[src/rtl/lsu_pkg.sv]
// ============================================================================
// Module      : lsu_pkg
// Description : Shared region map, load-size encodings and router defaults
//               for the LSU read router.
// Revision    : 1.0 - initial release
// ============================================================================
`default_nettype none

package lsu_pkg;

    localparam int c_num_map = 3;
    localparam int c_map_aw  = 16;

    // Region k matches when (addr & c_mask[k]) == c_base[k]; element 0 is the highest priority.
    localparam logic [c_num_map-1:0][c_map_aw-1:0] c_base = {16'h7800, 16'h7000, 16'h2000};
    localparam logic [c_num_map-1:0][c_map_aw-1:0] c_mask = {16'hFFE0, 16'hFFC0, 16'hE000};

    localparam int c_timeout_cyc = 15;

    typedef enum logic [2:0] {
        LS_LB  = 3'b000,
        LS_LH  = 3'b001,
        LS_LW  = 3'b010,
        LS_LBU = 3'b100,
        LS_LHU = 3'b101
    } ld_size_e;

    typedef enum logic [1:0] {
        ST_IDLE = 2'd0,
        ST_WAIT = 2'd1,
        ST_RESP = 2'd2
    } rtr_state_e;

    // Accepts only defined funct3 codes with natural alignment.
    function automatic logic ld_size_ok(input logic [2:0] size, input logic [1:0] lsb);
        logic ok;
        ok = 1'b0;
        case (size)
            LS_LB, LS_LBU: ok = 1'b1;
            LS_LH, LS_LHU: ok = ~lsb[0];
            LS_LW:         ok = (lsb == 2'b00);
            default:       ok = 1'b0;
        endcase
        return ok;
    endfunction

endpackage

`default_nettype wire

[src/rtl/lsu_load_align.sv]
// ============================================================================
// Module      : lsu_load_align
// Description : Combinational byte/half extraction and sign/zero extension
//               of a read word according to the RISC-V load size.
// Revision    : 1.0 - initial release
// ============================================================================
`default_nettype none

module lsu_load_align
    import lsu_pkg::*;
#(
    parameter int DATA_W = 32
) (
    input  logic [DATA_W-1:0] i_word,
    input  logic [1:0]        i_addr_lo,
    input  logic [2:0]        i_size,
    output logic [DATA_W-1:0] o_data
);

    logic [DATA_W-1:0] w_byte_sh;
    logic [DATA_W-1:0] w_half_sh;
    logic [7:0]        w_byte;
    logic [15:0]       w_half;

    assign w_byte_sh = i_word >> {i_addr_lo, 3'b000};
    assign w_half_sh = i_word >> {i_addr_lo[1], 4'b0000};
    assign w_byte    = w_byte_sh[7:0];
    assign w_half    = w_half_sh[15:0];

    always_comb begin
        o_data = '0;
        case (i_size)
            LS_LB:   o_data = {{(DATA_W-8){w_byte[7]}}, w_byte};
            LS_LBU:  o_data = {{(DATA_W-8){1'b0}}, w_byte};
            LS_LH:   o_data = {{(DATA_W-16){w_half[15]}}, w_half};
            LS_LHU:  o_data = {{(DATA_W-16){1'b0}}, w_half};
            LS_LW:   o_data = i_word;
            default: o_data = '0;
        endcase
    end

endmodule

`default_nettype wire

[src/rtl/lsu_rd_router.sv]
// ============================================================================
// Module      : lsu_rd_router
// Description : Routes single LSU loads to one of several mapped read regions,
//               aligns the returned data and reports decode/timeout errors.
// Revision    : 1.0 - initial release
// ============================================================================
`default_nettype none

module lsu_rd_router
    import lsu_pkg::*;
#(
    parameter int ADDR_W      = 16,
    parameter int DATA_W      = 32,
    parameter int NUM_REG     = 3,
    parameter int TIMEOUT_CYC = c_timeout_cyc
) (
    input  logic                      i_clk,
    input  logic                      i_reset,
    input  logic                      i_req_valid,
    output logic                      o_req_ready,
    input  logic [ADDR_W-1:0]         i_req_addr,
    input  logic [2:0]                i_req_size,
    output logic [NUM_REG-1:0]        o_rd_en,
    output logic [ADDR_W-1:0]         o_rd_addr,
    input  logic [NUM_REG*DATA_W-1:0] i_rd_data,
    input  logic [NUM_REG-1:0]        i_rd_valid,
    output logic                      o_rsp_valid,
    input  logic                      i_rsp_ready,
    output logic [DATA_W-1:0]         o_rsp_data,
    output logic                      o_rsp_err
);

    localparam int c_cnt_w = $clog2(TIMEOUT_CYC + 1);

    rtr_state_e                r_state;
    rtr_state_e                w_state_nxt;
    logic [NUM_REG-1:0]        w_hit;
    logic [NUM_REG-1:0]        w_sel_oh;
    logic                      w_legal;
    logic [NUM_REG-1:0]        r_sel;
    logic [2:0]                r_size;
    logic [c_cnt_w-1:0]        r_cnt;
    logic [ADDR_W-1:0]         r_rd_addr;
    logic                      r_rsp_valid;
    logic [DATA_W-1:0]         r_rsp_data;
    logic                      r_rsp_err;
    logic                      w_sel_valid;
    logic                      w_timeout;
    logic [NUM_REG:0][DATA_W-1:0] w_or;
    logic [DATA_W-1:0]         w_aligned;

    genvar k;
    generate
        for (k = 0; k < NUM_REG; k++) begin : g_region
            if (k < c_num_map) begin : g_map
                assign w_hit[k] = ((i_req_addr & ADDR_W'(c_mask[k])) == ADDR_W'(c_base[k]));
            end else begin : g_unmapped
                assign w_hit[k] = 1'b0;
            end
            // One-hot select makes the read-data mux a plain AND-OR tree.
            assign w_or[k+1] = w_or[k] | (i_rd_data[k*DATA_W +: DATA_W] & {DATA_W{r_sel[k]}});
        end
    endgenerate

    assign w_or[0]  = '0;
    // Isolate the lowest set bit so the lowest-numbered region wins on overlap.
    assign w_sel_oh = w_hit & (~w_hit + NUM_REG'(1));
    assign w_legal  = (|w_hit) && ld_size_ok(i_req_size, i_req_addr[1:0]);

    assign w_sel_valid = |(i_rd_valid & r_sel);
    assign w_timeout   = (r_cnt == c_cnt_w'(TIMEOUT_CYC - 1));

    lsu_load_align #(
        .DATA_W (DATA_W)
    ) u_align (
        .i_word    (w_or[NUM_REG]),
        .i_addr_lo (r_rd_addr[1:0]),
        .i_size    (r_size),
        .o_data    (w_aligned)
    );

    always_ff @(posedge i_clk or posedge i_reset) begin
        if (i_reset) begin
            r_state <= ST_IDLE;
        end else begin
            r_state <= w_state_nxt;
        end
    end

    always_comb begin
        w_state_nxt = r_state;
        case (r_state)
            ST_IDLE: begin
                if (i_req_valid) begin
                    w_state_nxt = w_legal ? ST_WAIT : ST_RESP;
                end
            end
            ST_WAIT: begin
                if (w_sel_valid || w_timeout) begin
                    w_state_nxt = ST_RESP;
                end
            end
            ST_RESP: begin
                if (i_rsp_ready) begin
                    w_state_nxt = ST_IDLE;
                end
            end
            default: w_state_nxt = ST_IDLE;
        endcase
    end

    always_ff @(posedge i_clk or posedge i_reset) begin
        if (i_reset) begin
            r_sel       <= '0;
            r_size      <= '0;
            r_cnt       <= '0;
            r_rd_addr   <= '0;
            r_rsp_valid <= 1'b0;
            r_rsp_data  <= '0;
            r_rsp_err   <= 1'b0;
        end else begin
            case (r_state)
                ST_IDLE: begin
                    if (i_req_valid) begin
                        r_rd_addr <= i_req_addr;
                        r_size    <= i_req_size;
                        r_sel     <= w_legal ? w_sel_oh : '0;
                        r_cnt     <= '0;
                        if (!w_legal) begin
                            r_rsp_valid <= 1'b1;
                            r_rsp_err   <= 1'b1;
                            r_rsp_data  <= '0;
                        end
                    end
                end
                ST_WAIT: begin
                    r_cnt <= r_cnt + c_cnt_w'(1);
                    // Valid data takes precedence over a timeout in the same cycle.
                    if (w_sel_valid) begin
                        r_rsp_valid <= 1'b1;
                        r_rsp_err   <= 1'b0;
                        r_rsp_data  <= w_aligned;
                    end else if (w_timeout) begin
                        r_rsp_valid <= 1'b1;
                        r_rsp_err   <= 1'b1;
                        r_rsp_data  <= '0;
                    end
                end
                ST_RESP: begin
                    if (i_rsp_ready) begin
                        r_rsp_valid <= 1'b0;
                    end
                end
                default: r_rsp_valid <= 1'b0;
            endcase
        end
    end

    assign o_req_ready = (r_state == ST_IDLE);
    assign o_rd_en     = (r_state == ST_WAIT) ? r_sel : '0;
    assign o_rd_addr   = r_rd_addr;
    assign o_rsp_valid = r_rsp_valid;
    assign o_rsp_data  = r_rsp_data;
    assign o_rsp_err   = r_rsp_err;

endmodule

`default_nettype wire

[config.mk]
export PLATFORM = ihp-sg13g2
export DESIGN_NAME = lsu_rd_router
export DESIGN_NICKNAME = d
export VERILOG_FILES = /design/src/rtl/lsu_pkg.sv /design/src/rtl/lsu_load_align.sv /design/src/rtl/lsu_rd_router.sv
export SDC_FILE = /design/constraint.sdc
export NUM_CORES = 1
export LEC_CHECK = 0
export BUFFER_PORTS_ARGS = -buffer_cell sg13g2_buf_2
export CORE_ASPECT_RATIO = 1.25
export CORE_MARGIN = 20
export CORE_UTILIZATION = 45
export CTS_BUF_LIST = sg13g2_buf_2
export DETAILED_ROUTE_END_ITERATION = 12
export PLACE_DENSITY_LB_ADDON = 0.3
export SYNTH_ARGS = -nofsm -noshare
export SYNTH_HDL_FRONTEND = slang
export SYNTH_SLANG_ARGS = --single-unit
[constraint.sdc]
create_clock -name i_clk -period 1.5 [get_ports i_clk]
set_input_delay 0.075 -clock i_clk [delete_from_list [all_inputs] [get_ports i_clk]]
set_output_delay 0.075 -clock i_clk [all_outputs]
set_load 0.005 [all_outputs]
# Yosys cells after proc, flatten, opt, wreduce, memory -nomap -nowiden

Index checks and enable logic that the tools add are counted.

Add/sub/neg operators: 2
Eq/ne operators: 19
Shift operators: 2
Muxes and demuxes: 24
Bitwise operators: 9
Reductions and logical operators: 16

Operators with widths:

| kind                                                                     | count |
|---|---|
| 32-bit one-hot mux with 5 select lines                                   | 1 |
| 32-bit two-way mux                                                       | 4 |
| 32-bit AND                                                               | 3 |
| 32-bit bitwise OR                                                        | 2 |
| 32-bit one-hot mux with 2 select lines                                   | 1 |
| 32-bit by 5-bit right shift with 16-bit output                           | 1 |
| 32-bit by 5-bit right shift with 8-bit output                            | 1 |
| 3-bit equality test (second input constant)                              | 4 |
| 11-bit by 10-bit equality test with 1-bit output (second input constant) | 1 |
| 10-bit by 9-bit equality test with 1-bit output (second input constant)  | 1 |
| 3-bit by 1-bit equality test with 1-bit output (second input constant)   | 3 |
| 2-bit two-way mux                                                        | 4 |
| 2-bit != test (second input constant)                                    | 4 |
| 4-bit one-hot mux with 2 select lines                                    | 1 |
| 4-bit AND reduction                                                      | 2 |
| 3-bit AND                                                                | 2 |
| 3-bit by 2-bit equality test with 1-bit output (second input constant)   | 2 |
| 3-bit logical NOT                                                        | 2 |
| 1-bit two-way mux                                                        | 6 |
| 3-bit two-way mux                                                        | 2 |
| 1-bit one-hot mux with 3 select lines                                    | 2 |
| 2-bit one-hot mux with 3 select lines                                    | 1 |
| 3-bit OR reduction                                                       | 2 |
| 4-bit by 1-bit adder with 4-bit output (second input constant)           | 1 |
| other kinds (16)                                                         | 19 |

Register bits: 62
Bits of input ports: 122
Output and inout port bits: 54
Logic and storage cells: 80

# Longest topological paths before layout

Gate-level depths: netlist of the first run.

Depth after elaboration: 7
Gate-level depth with buffers: 9

# Modules after synthesis

From an unflattened synthesis of the first run, not the netlist that was laid out.

Cell total of the unflattened synthesis: 478
Area, all modules: 6874.6 um2

By module, submodules not included:

| module         | instances | cells each | area an instance (um2) |
|---|---|---|---|
| lsu_rd_router  | 1         | 365        | 5735.7 |
| lsu_load_align | 1         | 113        | 1138.8 |

# Worst setup path before layout of the first run

OpenSTA, ideal clock, no wires.

Path kind: register -> register
Start point: register r_sel[1]
End point: register r_rsp_data[28] (netlist: o_rsp_data[28])
Data arrival time: 0.948 ns
Data required time: 1.384 ns
Slack: 0.436 ns
Cell stages (with the launch flop): 9
Path buffers: 3
Period minus slack after synthesis: 1.064 ns
Path through: dfrbpq_1 buf_8 a22oi_1 and2_1 nand2_1 buf_4 buf_4 a221oi_1 or3_1

Word-level cells in the longest chain between the ends: 7
Elaborated cells between the ends (all ways): 12
Classes of those cells: eq/ne (1); shift (2); mux (3); bitwise (4); reduce/logical (2)

Ends and longest elaborated chain:

| element                                                                                                                | RTL line                                   | source |
|---|---|---|
| from (decl)                                                                                                            | lsu_rd_router.sv:40                        | `logic [NUM_REG-1:0] r_sel;` |
| from (signal assigned)                                                                                                 | lsu_rd_router.sv:127                       | `r_sel <= w_legal ? w_sel_oh : '0;` |
| 32-bit AND                                                                                                             | lsu_rd_router.sv:61                        | `assign w_or[k+1] = w_or[k] \| (i_rd_data[k*DATA_W +: DATA_W] & {DATA_W{r_sel[k]}});` |
| 32-bit bitwise OR (2 in series)                                                                                        | lsu_rd_router.sv:61                        |  |
| 32-bit by 5-bit right shift with 16-bit output / 32-bit by 5-bit right shift with 8-bit output (equally long branches) | lsu_load_align.sv:26, lsu_load_align.sv:25 |  |
| 32-bit one-hot mux with 5 select lines                                                                                 | lsu_load_align.sv:32                       | `case (i_size)` |
| 32-bit two-way mux                                                                                                     | lsu_rd_router.sv:139                       | `if (w_sel_valid) begin` |
| 32-bit one-hot mux with 2 select lines                                                                                 | lsu_rd_router.sv:122                       | `case (r_state)` |
| to (signal assigned)                                                                                                   | lsu_rd_router.sv:142                       | `r_rsp_data <= w_aligned;` |
| to (decl)                                                                                                              | lsu_rd_router.sv:45                        | `logic [DATA_W-1:0] r_rsp_data;` |

Parallel ways exist; a longest one is shown, timed or not.
A chain may end at the register's enable or synchronous reset.

# Final worst setup path of the first run

Start point: register r_sel[1]
End point: register r_rsp_data[11] (netlist: o_rsp_data[11])

Same word-level chain as after synthesis.

==> flow_summary.ini, run 1 <==
[drt]
vias_per_cell = 6.225
finalWirelength_um = 21850
post_drt_wl_per_cell_um = 30.77
drt_iter0_markers = 252
first_pass_iters = 4
drcViolationCount = 0
antenna_left = 0
num_vias = 4420

[finish]
final_common_cell = buf_2
final_util = 0.6075
syn2layout_area_growth_pct = 28.35
final_cell_mix = 198 x buf_2, 65 x nand2_1, 62 x dfrbpq_1
diodes = 0
drive_gt1_frac = 0.2915
fin_cells = 710
num-nets-final = 832

[power_and_ir_drop]
p_total_w = 0.004141
power-per-cell-area_mw_per_mm2 = 442.2
power_frac_comb = 0.232
clock_power_share = 0.141
max-vdd-ir-drop_mv = 7.214
intPower_w = 0.003161
sw_frac_of_total = 0.2365
seqPwrFrac = 0.627
power.switching_w = 0.0009794
p_leak_nw = 432.6

[clock_tree]
clkSlewWorstSetupHoldPaths_ns = 0.07
post-cts-setup-buffers = 0
cts_buffers = 17
htreeDepth = 4
cts_tree = built
cts.sink_count = 62
cts-root-buf = buf_2
clock_latency_ns = 0.32
clk_path_buf_depth = 2

[critical_path]
path_class = reg -> reg
r2r-end = o_rsp_data[11]
r2r_slack_ns = 0.08
r2r-start = r_sel[1]
startpoint_type = flop
cp.arrival_ns = 1.62
cp.required_ns = 1.69
ff2ff_path_depth = 6
cp_max_fo = 8
end_kind = flop

[synthesis]
ys_warn_count = 1
syn_area_mm2 = 0.007296
synth.avg_cell_area_um2 = 15.36
yosys.cell_types.count = 27
yosysSeqAreaShare = 0.4164
synth_seq_cells = 62
synth_largest_area_cell = dfrbpq_1
syn_nets = 597
netlist.area_leader.share = 0.4164
synth.area.top_cells = dfrbpq_1 42%, a21o_1 7.1%, a221oi_1 6.6%, nand2_1 6.5%, a22oi_1 5.7%
synthCells = 475

[die]
die_area_mm2 = 0.02806
initial_core_util = 0.4733
dieWidth_um = 153.9
num_io_pins = 176
die_y_um = 182.4
rows = 36
tapCellCount = 0
core_mm2 = 0.01542

[sta]
tightest_slew_ns = 0.4189
timing.fmax_ghz = 0.7019
drv_fanout = 1
max_slew_margin = 0.8329
setup_viol = 0
maxSlewViolCount = 0
final.setup.tns_ns = 0
fin_skew_ns = 0.01702
hold_viol = 0
min_period_ns = 1.425
hold_slack_ns = 0.08004
fin_crit_sh = 0.9499
rsz0062_at_grt = no

[grt]
grt_pass1_vias = 4481
grtUsageTotal = 0.1042
antenna_found_initial = 0
grt-ovfl-total = 0
grt_max_degree = 17
grt_pass1_wl_um = 32230

[hold_path]
hold_end = r_cnt[0]
hp-start = i_req_valid
whs_path_depth = 4
hold_class = in -> reg

[job]
maxCapViolations = 0

[placement]
place.gp.congestion = 0.6342
port_buffers = 175
dp_hpwl_um = 17880
dpl.cell_count = 671

[status]
violations = max-fanout violations
status = finished, violations left
-- layer usage --
layer,track usage,share of wire,up-vias,routed length (um)
Metal1,-,-,2229,-
Metal2,0.2587,0.49,2034,10740
Metal3,0.1650,0.45,152,9935
Metal4,0.004377,0.051,5,1117
Metal5,0,0.0025,-,55
-- metrics by stage --
stage | setup slack, ns | area, um^2
finish | 0.07520 | 9364
global route | 0.001176 | 9364
CTS | 0.09791 | 9362
detailed placement | 0.1367 | 8871
global placement | 0.1753 | 8871
floorplan | 0.1296 | 7296
-- worst max-delay path by stage --
stage / from / end / slack (ns) / cells after the start
floorplan: i_reset / o_rd_addr[0] / 0.13 / 1
global placement: r_state[0] / o_rsp_data[13] / 0.18 / 7
detailed placement: r_sel[1] / o_rsp_data[11] / 0.14 / 6
CTS: r_sel[1] / o_rsp_data[11] / 0.1 / 6
global route: r_sel[1] / o_rsp_data[11] / 0.001 / 6
finish: r_sel[1] / o_rsp_data[11] / 0.08 / 6
-- registers in the layout, indices dropped and copies added (netlist names) --
signal,cells
o_rd_addr,16
r_size,3
r_sel,3
o_rsp_valid,1
o_rsp_err,1
r_state,2
r_cnt,4
o_rsp_data,32
-- power by group through the flow --
stage,Clock (W),Sequential [W],Combinational (W)
after floorplan,0,0.00259,0.000553
after global placement,0,0.00263,0.000897
after detailed placement,0,0.00263,0.000918
after CTS,0.000590,0.00260,0.000948
after global routing,0.000658,0.00262,0.00105
final,0.000582,0.00260,0.000962
-- kinds of logic (layout without fill, tap and decap cells) --
logic type      after synthesis  in the layout  synth area share
simple gates                178            178            0.2172
compound gates              131            131            0.2202
buf+inv                      86            321            0.1015
mux                          18             18           0.04477
flops                        62             62            0.4164
-- synthesized netlist by cell type (all sizes together) --
master and instances:
nand3 41, nand2 65, mux2 18, nor4 3
and2 7, dfrbpq 62, a21o 41, or3 16
a21oi 12, buf 45, a22oi 38, inv 41
nor2b 19, nor2 7, a221oi 33, o21ai 7
nand4 12, or2 2, nand2b 2, nor3 4
-- layout make-up --
class	instances	area, um^2
flip-flops and latches	62	3037
multi-input cells	327	3518
inverters	41	225.0
clock buffers	17	154.2
fillers	846	6051
repair buffers	261	2419
clock inverters	2	10.89
-- critical path: stages, from the launching register on --
cell	delay, ns
dfrbpq_1	0.24
buf_1	0.19
a22oi_1	0.13
nand3_1	0.11
nand4_1	0.39
nand4_1	0.11
a21o_1	0.13
-- repair_timing --
item / CTS / global route
resized for setup: 0 / 1
hold buffers: 20 / 0
endpoints found under the setup margin: 0 / 3
endpoints found under the hold margin: 24 / 0
Note: power is estimated with default switching activity, not from simulation.
==> run 2, diff against run 1 <==
--- a/config.mk
+++ b/config.mk
@@ -7,7 +7,7 @@
 export LEC_CHECK = 0
 export BUFFER_PORTS_ARGS = -buffer_cell sg13g2_buf_2
 export CORE_ASPECT_RATIO = 1.25
-export CORE_MARGIN = 20
+export CORE_MARGIN = 24
 export CORE_UTILIZATION = 45
 export CTS_BUF_LIST = sg13g2_buf_2
 export DETAILED_ROUTE_END_ITERATION = 12
==> flow_summary.ini, run 2 (synthesis results as in run 1) <==
[critical_path]
crit_buf_inv = 1
end_kind = flop
crit_top_cell = nand4_1
cp_top_family = simple AND/OR/NAND/NOR gates
ff2ff_path_depth = 6
crit_path_max_incr_delay_ns = 0.41
slowest_stage = nand4_1
cp_max_fo = 8
crit_cells = 6
cp.required_ns = 1.71
startpoint_type = flop
path_cells = buf_1, a22oi_1, nand3_1, nand4_1, nand4_1, a21o_1
cp.arrival_ns = 1.62
path_class = reg -> reg

[drt]
finalWirelength_um = 22660
antenna_left = 0
drcViolationCount = 0
post_drt_wl_per_cell_um = 32.23
vias_per_cell = 6.431
drt_iter0_markers = 379
num_vias = 4521
first_pass_iters = 4

[grt]
grt_pass1_wl_um = 33060
antenna_found_initial = 0
grt_pass1_vias = 4509
grt-ovfl-total = 0
grt_max_degree = 17
grtUsageTotal = 0.09807

[placement]
place.gp.congestion = 0.6159
dp_hpwl_um = 18670
port_buffers = 175
place_area_mm2 = 0.008831

[finish]
final_cell_mix = 199 x buf_2, 65 x nand2_1, 62 x dfrbpq_1
largest_register_ffs = 32
syn2layout_area_growth_pct = 27.80
fin_area_mm2 = 0.009324
final_common_cell = buf_2
num-nets-final = 825
diodes = 0
drive_gt1_frac = 0.2959

[die]
initial_core_util = 0.4585
rows = 37
core_mm2 = 0.01591
die_area_mm2 = 0.03082
tapCellCount = 0
dieWidth_um = 161.9
die_y_um = 190.4
num_io_pins = 176

[clock_tree]
clk_path_buf_depth = 2
cts_buffers = 17
cts_tree = built
clock_latency_ns = 0.33
clkSlewWorstSetupHoldPaths_ns = 0.06
cts-root-buf = buf_2
cts.sink_count = 62
post-cts-setup-buffers = 0
htreeDepth = 4

[sta]
drv_fanout = 1
rsz0062_at_grt = no
maxSlewViolCount = 0
final.setup.tns_ns = 0
hold_viol = 0
fin_skew_ns = 0.01336
timing.fmax_ghz = 0.7054
min_period_ns = 1.418
fin_crit_sh = 0.9450
max_slew_margin = 0.8143
setup_viol = 0
tightest_slew_ns = 0.4657

[job]
maxCapViolations = 0

[power_and_ir_drop]
power-per-cell-area_mw_per_mm2 = 444.4
max-vdd-ir-drop_mv = 7.983
p_total_w = 0.004144
p_leak_nw = 463.2

[status]
status = finished, violations left
violations = max-fanout violations

[hold_path]
whs_path_depth = 4
hold_class = in -> reg
[run 2: cell type report]
cell class	count	area [um^2]
multi-input combinational	327	3518
clock buffer	17	154.2
timing repair buffer	254	2379
fill	903	6586
inverter	41	225.0
clock inverter	2	10.89
sequential	62	3037
[run 2: layer usage]
layer / vias up / track usage / wire (um)
Metal4: 0 / 0.003653 / 1281
Metal1: 2213 / - / -
Metal5: - / 0 / 0
Metal3: 220 / 0.1446 / 9571
Metal2: 2088 / 0.2569 / 11810
[run 2: worst paths after layout]
kind                               startpoint        endpoint  slack (ns)
worst max register to register       r_sel[1]  o_rsp_data[11]        0.08
worst max-delay path                 r_sel[1]  o_rsp_data[11]        0.08
min in group asynchronous             i_reset       o_rsp_err        0.15
max in group asynchronous             i_reset       r_size[1]        0.95
worst min register to register  o_rd_addr[11]   o_rd_addr[11]        0.30
worst min-delay path              i_req_valid     o_rsp_valid        0.07
[run 2: worst min-delay path: cells and delay by family]
kind,cells,cell delay (ns)
and+or+nand+nor,1,0.07
AOI/OAI and AO/OA,2,0.14
buffers and inverters,1,0.07
[run 2: timing repair]
| action | CTS | global route |
|---|---|---|
| endpoints found under the setup margin | 0 | 3 |
| hold buffers | 20 | 0 |
| gates resized for setup | 0 | 1 |
| hold endpoints to repair | 24 | 0 |
[run 2: stage by stage]
stage               std cells  hold WS [ns]    util  setup slack (ns)
floorplan                 475        0.1972       -            0.1296
global placement          664        0.2681  0.5550            0.1981
detailed placement        664        0.2743  0.5550            0.1442
CTS                       703       0.06421  0.5859            0.1144
global route              703       0.04257  0.5860          0.001191
finish                    703       0.07419  0.5860           0.08245
[run 2: power by group]
| part | internal (W) | switching, W |
|---|---|---|
| Combinational | 0.000444 | 0.000512 |
| Sequential | 0.00248 | 0.000107 |
| Clock | 0.000223 | 0.000373 |
| Total | 0.00315 | 0.000992 |
==> run 3, diff against run 2 <==
--- a/config.mk
+++ b/config.mk
@@ -12,6 +12,7 @@
 export CTS_BUF_LIST = sg13g2_buf_2
 export DETAILED_ROUTE_END_ITERATION = 12
 export PLACE_DENSITY_LB_ADDON = 0.3
+export REMOVE_ABC_BUFFERS = 1
 export SYNTH_ARGS = -nofsm -noshare
 export SYNTH_HDL_FRONTEND = slang
 export SYNTH_SLANG_ARGS = --single-unit
==> flow_summary.ini, run 3 (synthesis results as in run 1) <==
[status]
status = finished, violations left
violations = max-fanout violations

[finish]
fin_area_mm2 = 0.009420
nFillCells = 904
diodes = 0
multi_input_comb_area_mm2 = 0.003518
drive_gt1_frac = 0.2891
final_cell_mix = 199 x buf_2, 65 x nand2_1, 63 x buf_1
num-nets-final = 838
largest_register_ffs = 32
final_common_cell = buf_2
regArea_mm2 = 0.003037
syn2layout_area_growth_pct = 29.12

[sta]
hold_viol = 0
setup_viol = 0
final.setup.tns_ns = 0
drv_fanout = 1
fin_crit_sh = 0.9330
hold_slack_ns = 0.05030
timing.fmax_ghz = 0.7145
min_period_ns = 1.400
max_slew_margin = 0.8310
layout_setup_ws_ns = 0.1005
fin_skew_ns = 0.01503
maxSlewViolCount = 0
tightest_slew_ns = 0.4237
rsz0062_at_grt = no

[hold_path]
hold_class = in -> reg
whs_path_depth = 4
hp-start = i_req_valid

[critical_path]
end_kind = flop
path_class = reg -> reg
cp.required_ns = 1.71
cp_max_fo = 8
ff2ff_path_depth = 6
cp.arrival_ns = 1.61
startpoint = r_state[0]
r2r-start = r_state[0]
startpoint_type = flop

[power_and_ir_drop]
power-per-cell-area_mw_per_mm2 = 442.8
p_leak_nw = 457.9
p_total_w = 0.004171
max-vdd-ir-drop_mv = 6.328

[drt]
num_vias = 4451
first_pass_iters = 5
post_drt_wl_per_cell_um = 31.49
drt_iter0_markers = 296
antenna_left = 0
finalWirelength_um = 22550
drcViolationCount = 0
vias_per_cell = 6.216

[placement]
place_area_mm2 = 0.008887
place.gp.congestion = 0.5926
port_buffers = 175
pre_cts_ws_ns = 0.1289
dp_hpwl_um = 18390

[clock_tree]
clk_path_buf_depth = 2
htreeDepth = 4
cts-root-buf = buf_2
cts_tree = built
clkSlewWorstSetupHoldPaths_ns = 0.05
cts.sink_count = 62
cts_buffers = 17
clock_latency_ns = 0.33

[die]
die_area_mm2 = 0.03082
num_io_pins = 176
rows = 37
dieWidth_um = 161.9
initial_core_util = 0.4585
tapCellCount = 0
core_mm2 = 0.01591
die_y_um = 190.4

[grt]
grt_pass1_wl_um = 33090
grt_max_degree = 17
grt_pass1_vias = 4513
grt-ovfl-total = 0
antenna_found_initial = 0
grtUsageTotal = 0.09823

[job]
maxCapViolations = 0
==> run 3: cell types whose count changed in the layout (fill, tap and decap cells not counted) <==
cell / delta
dlygate4sd3_1: +1
buf_4: -1
buf_1: +13
==> run 3: path summary, 6_finish.rpt <==
path | slack (ns) | to
setup / recovery | 0.10 | o_rsp_data[18]
hold / removal | 0.05 | r_cnt[0]
setup reg to reg | 0.10 | o_rsp_data[18]
hold reg to reg | 0.30 | o_rd_addr[11]
max in group asynchronous | 0.58 | o_rsp_data[2]
min in group asynchronous | 0.42 | o_rd_addr[10]
==> run 3: final cells by class <==
| type | instances | share of cell area |
|---|---|---|
| clock buffers | 17 | 0.01637 |
| flip-flops and latches | 62 | 0.3224 |
| repair buffers | 267 | 0.2627 |
| multi-input cells | 327 | 0.3735 |
| clock inverters | 2 | 0.001156 |
| inverters | 41 | 0.02388 |
==> run 3: repair_timing <==
item / in CTS / in global routing
resized for setup: 0 / 1
endpoints found under the setup margin: 0 / 3
setup buffers: 0 / 1
hold endpoints to repair: 24 / 2
hold buffers: 20 / 1
==> run 3: per-stage QoR <==
| step | utilization | std cells |
|---|---|---|
| 2_1_floorplan | - | 430 |
| 3_3_place_gp | 0.5581 | 674 |
| 3_5_place_dp | 0.5586 | 675 |
| 4_1_cts | 0.5895 | 714 |
| 5_1_grt | 0.5921 | 716 |
| 6_report | 0.5921 | 716 |
==> run 3: critical path, cell delays in order, from the launching register on <==
cell and delay, ns:
dfrbpq_1 0.26, nor2b_1 0.35, buf_2 0.17, buf_1 0.15, buf_1 0.11, a221oi_1 0.09, or3_1 0.17
==> run 3: per-layer routing <==
layer   wire length, um  track usage  up-vias
Metal5                0            0        -
Metal1                -            -     2236
Metal4             1012     0.005407        0
Metal2            12080       0.2514     2071
Metal3             9452       0.1481      144
==> run 3: power by group <==
group / total [W] / internal, W / switching, W
registers: 0.00259 / 0.00248 / 0.000109
logic: 0.000988 / 0.000475 / 0.000513
clock network: 0.000590 / 0.000223 / 0.000367
total: 0.00417 / 0.00318 / 0.000988
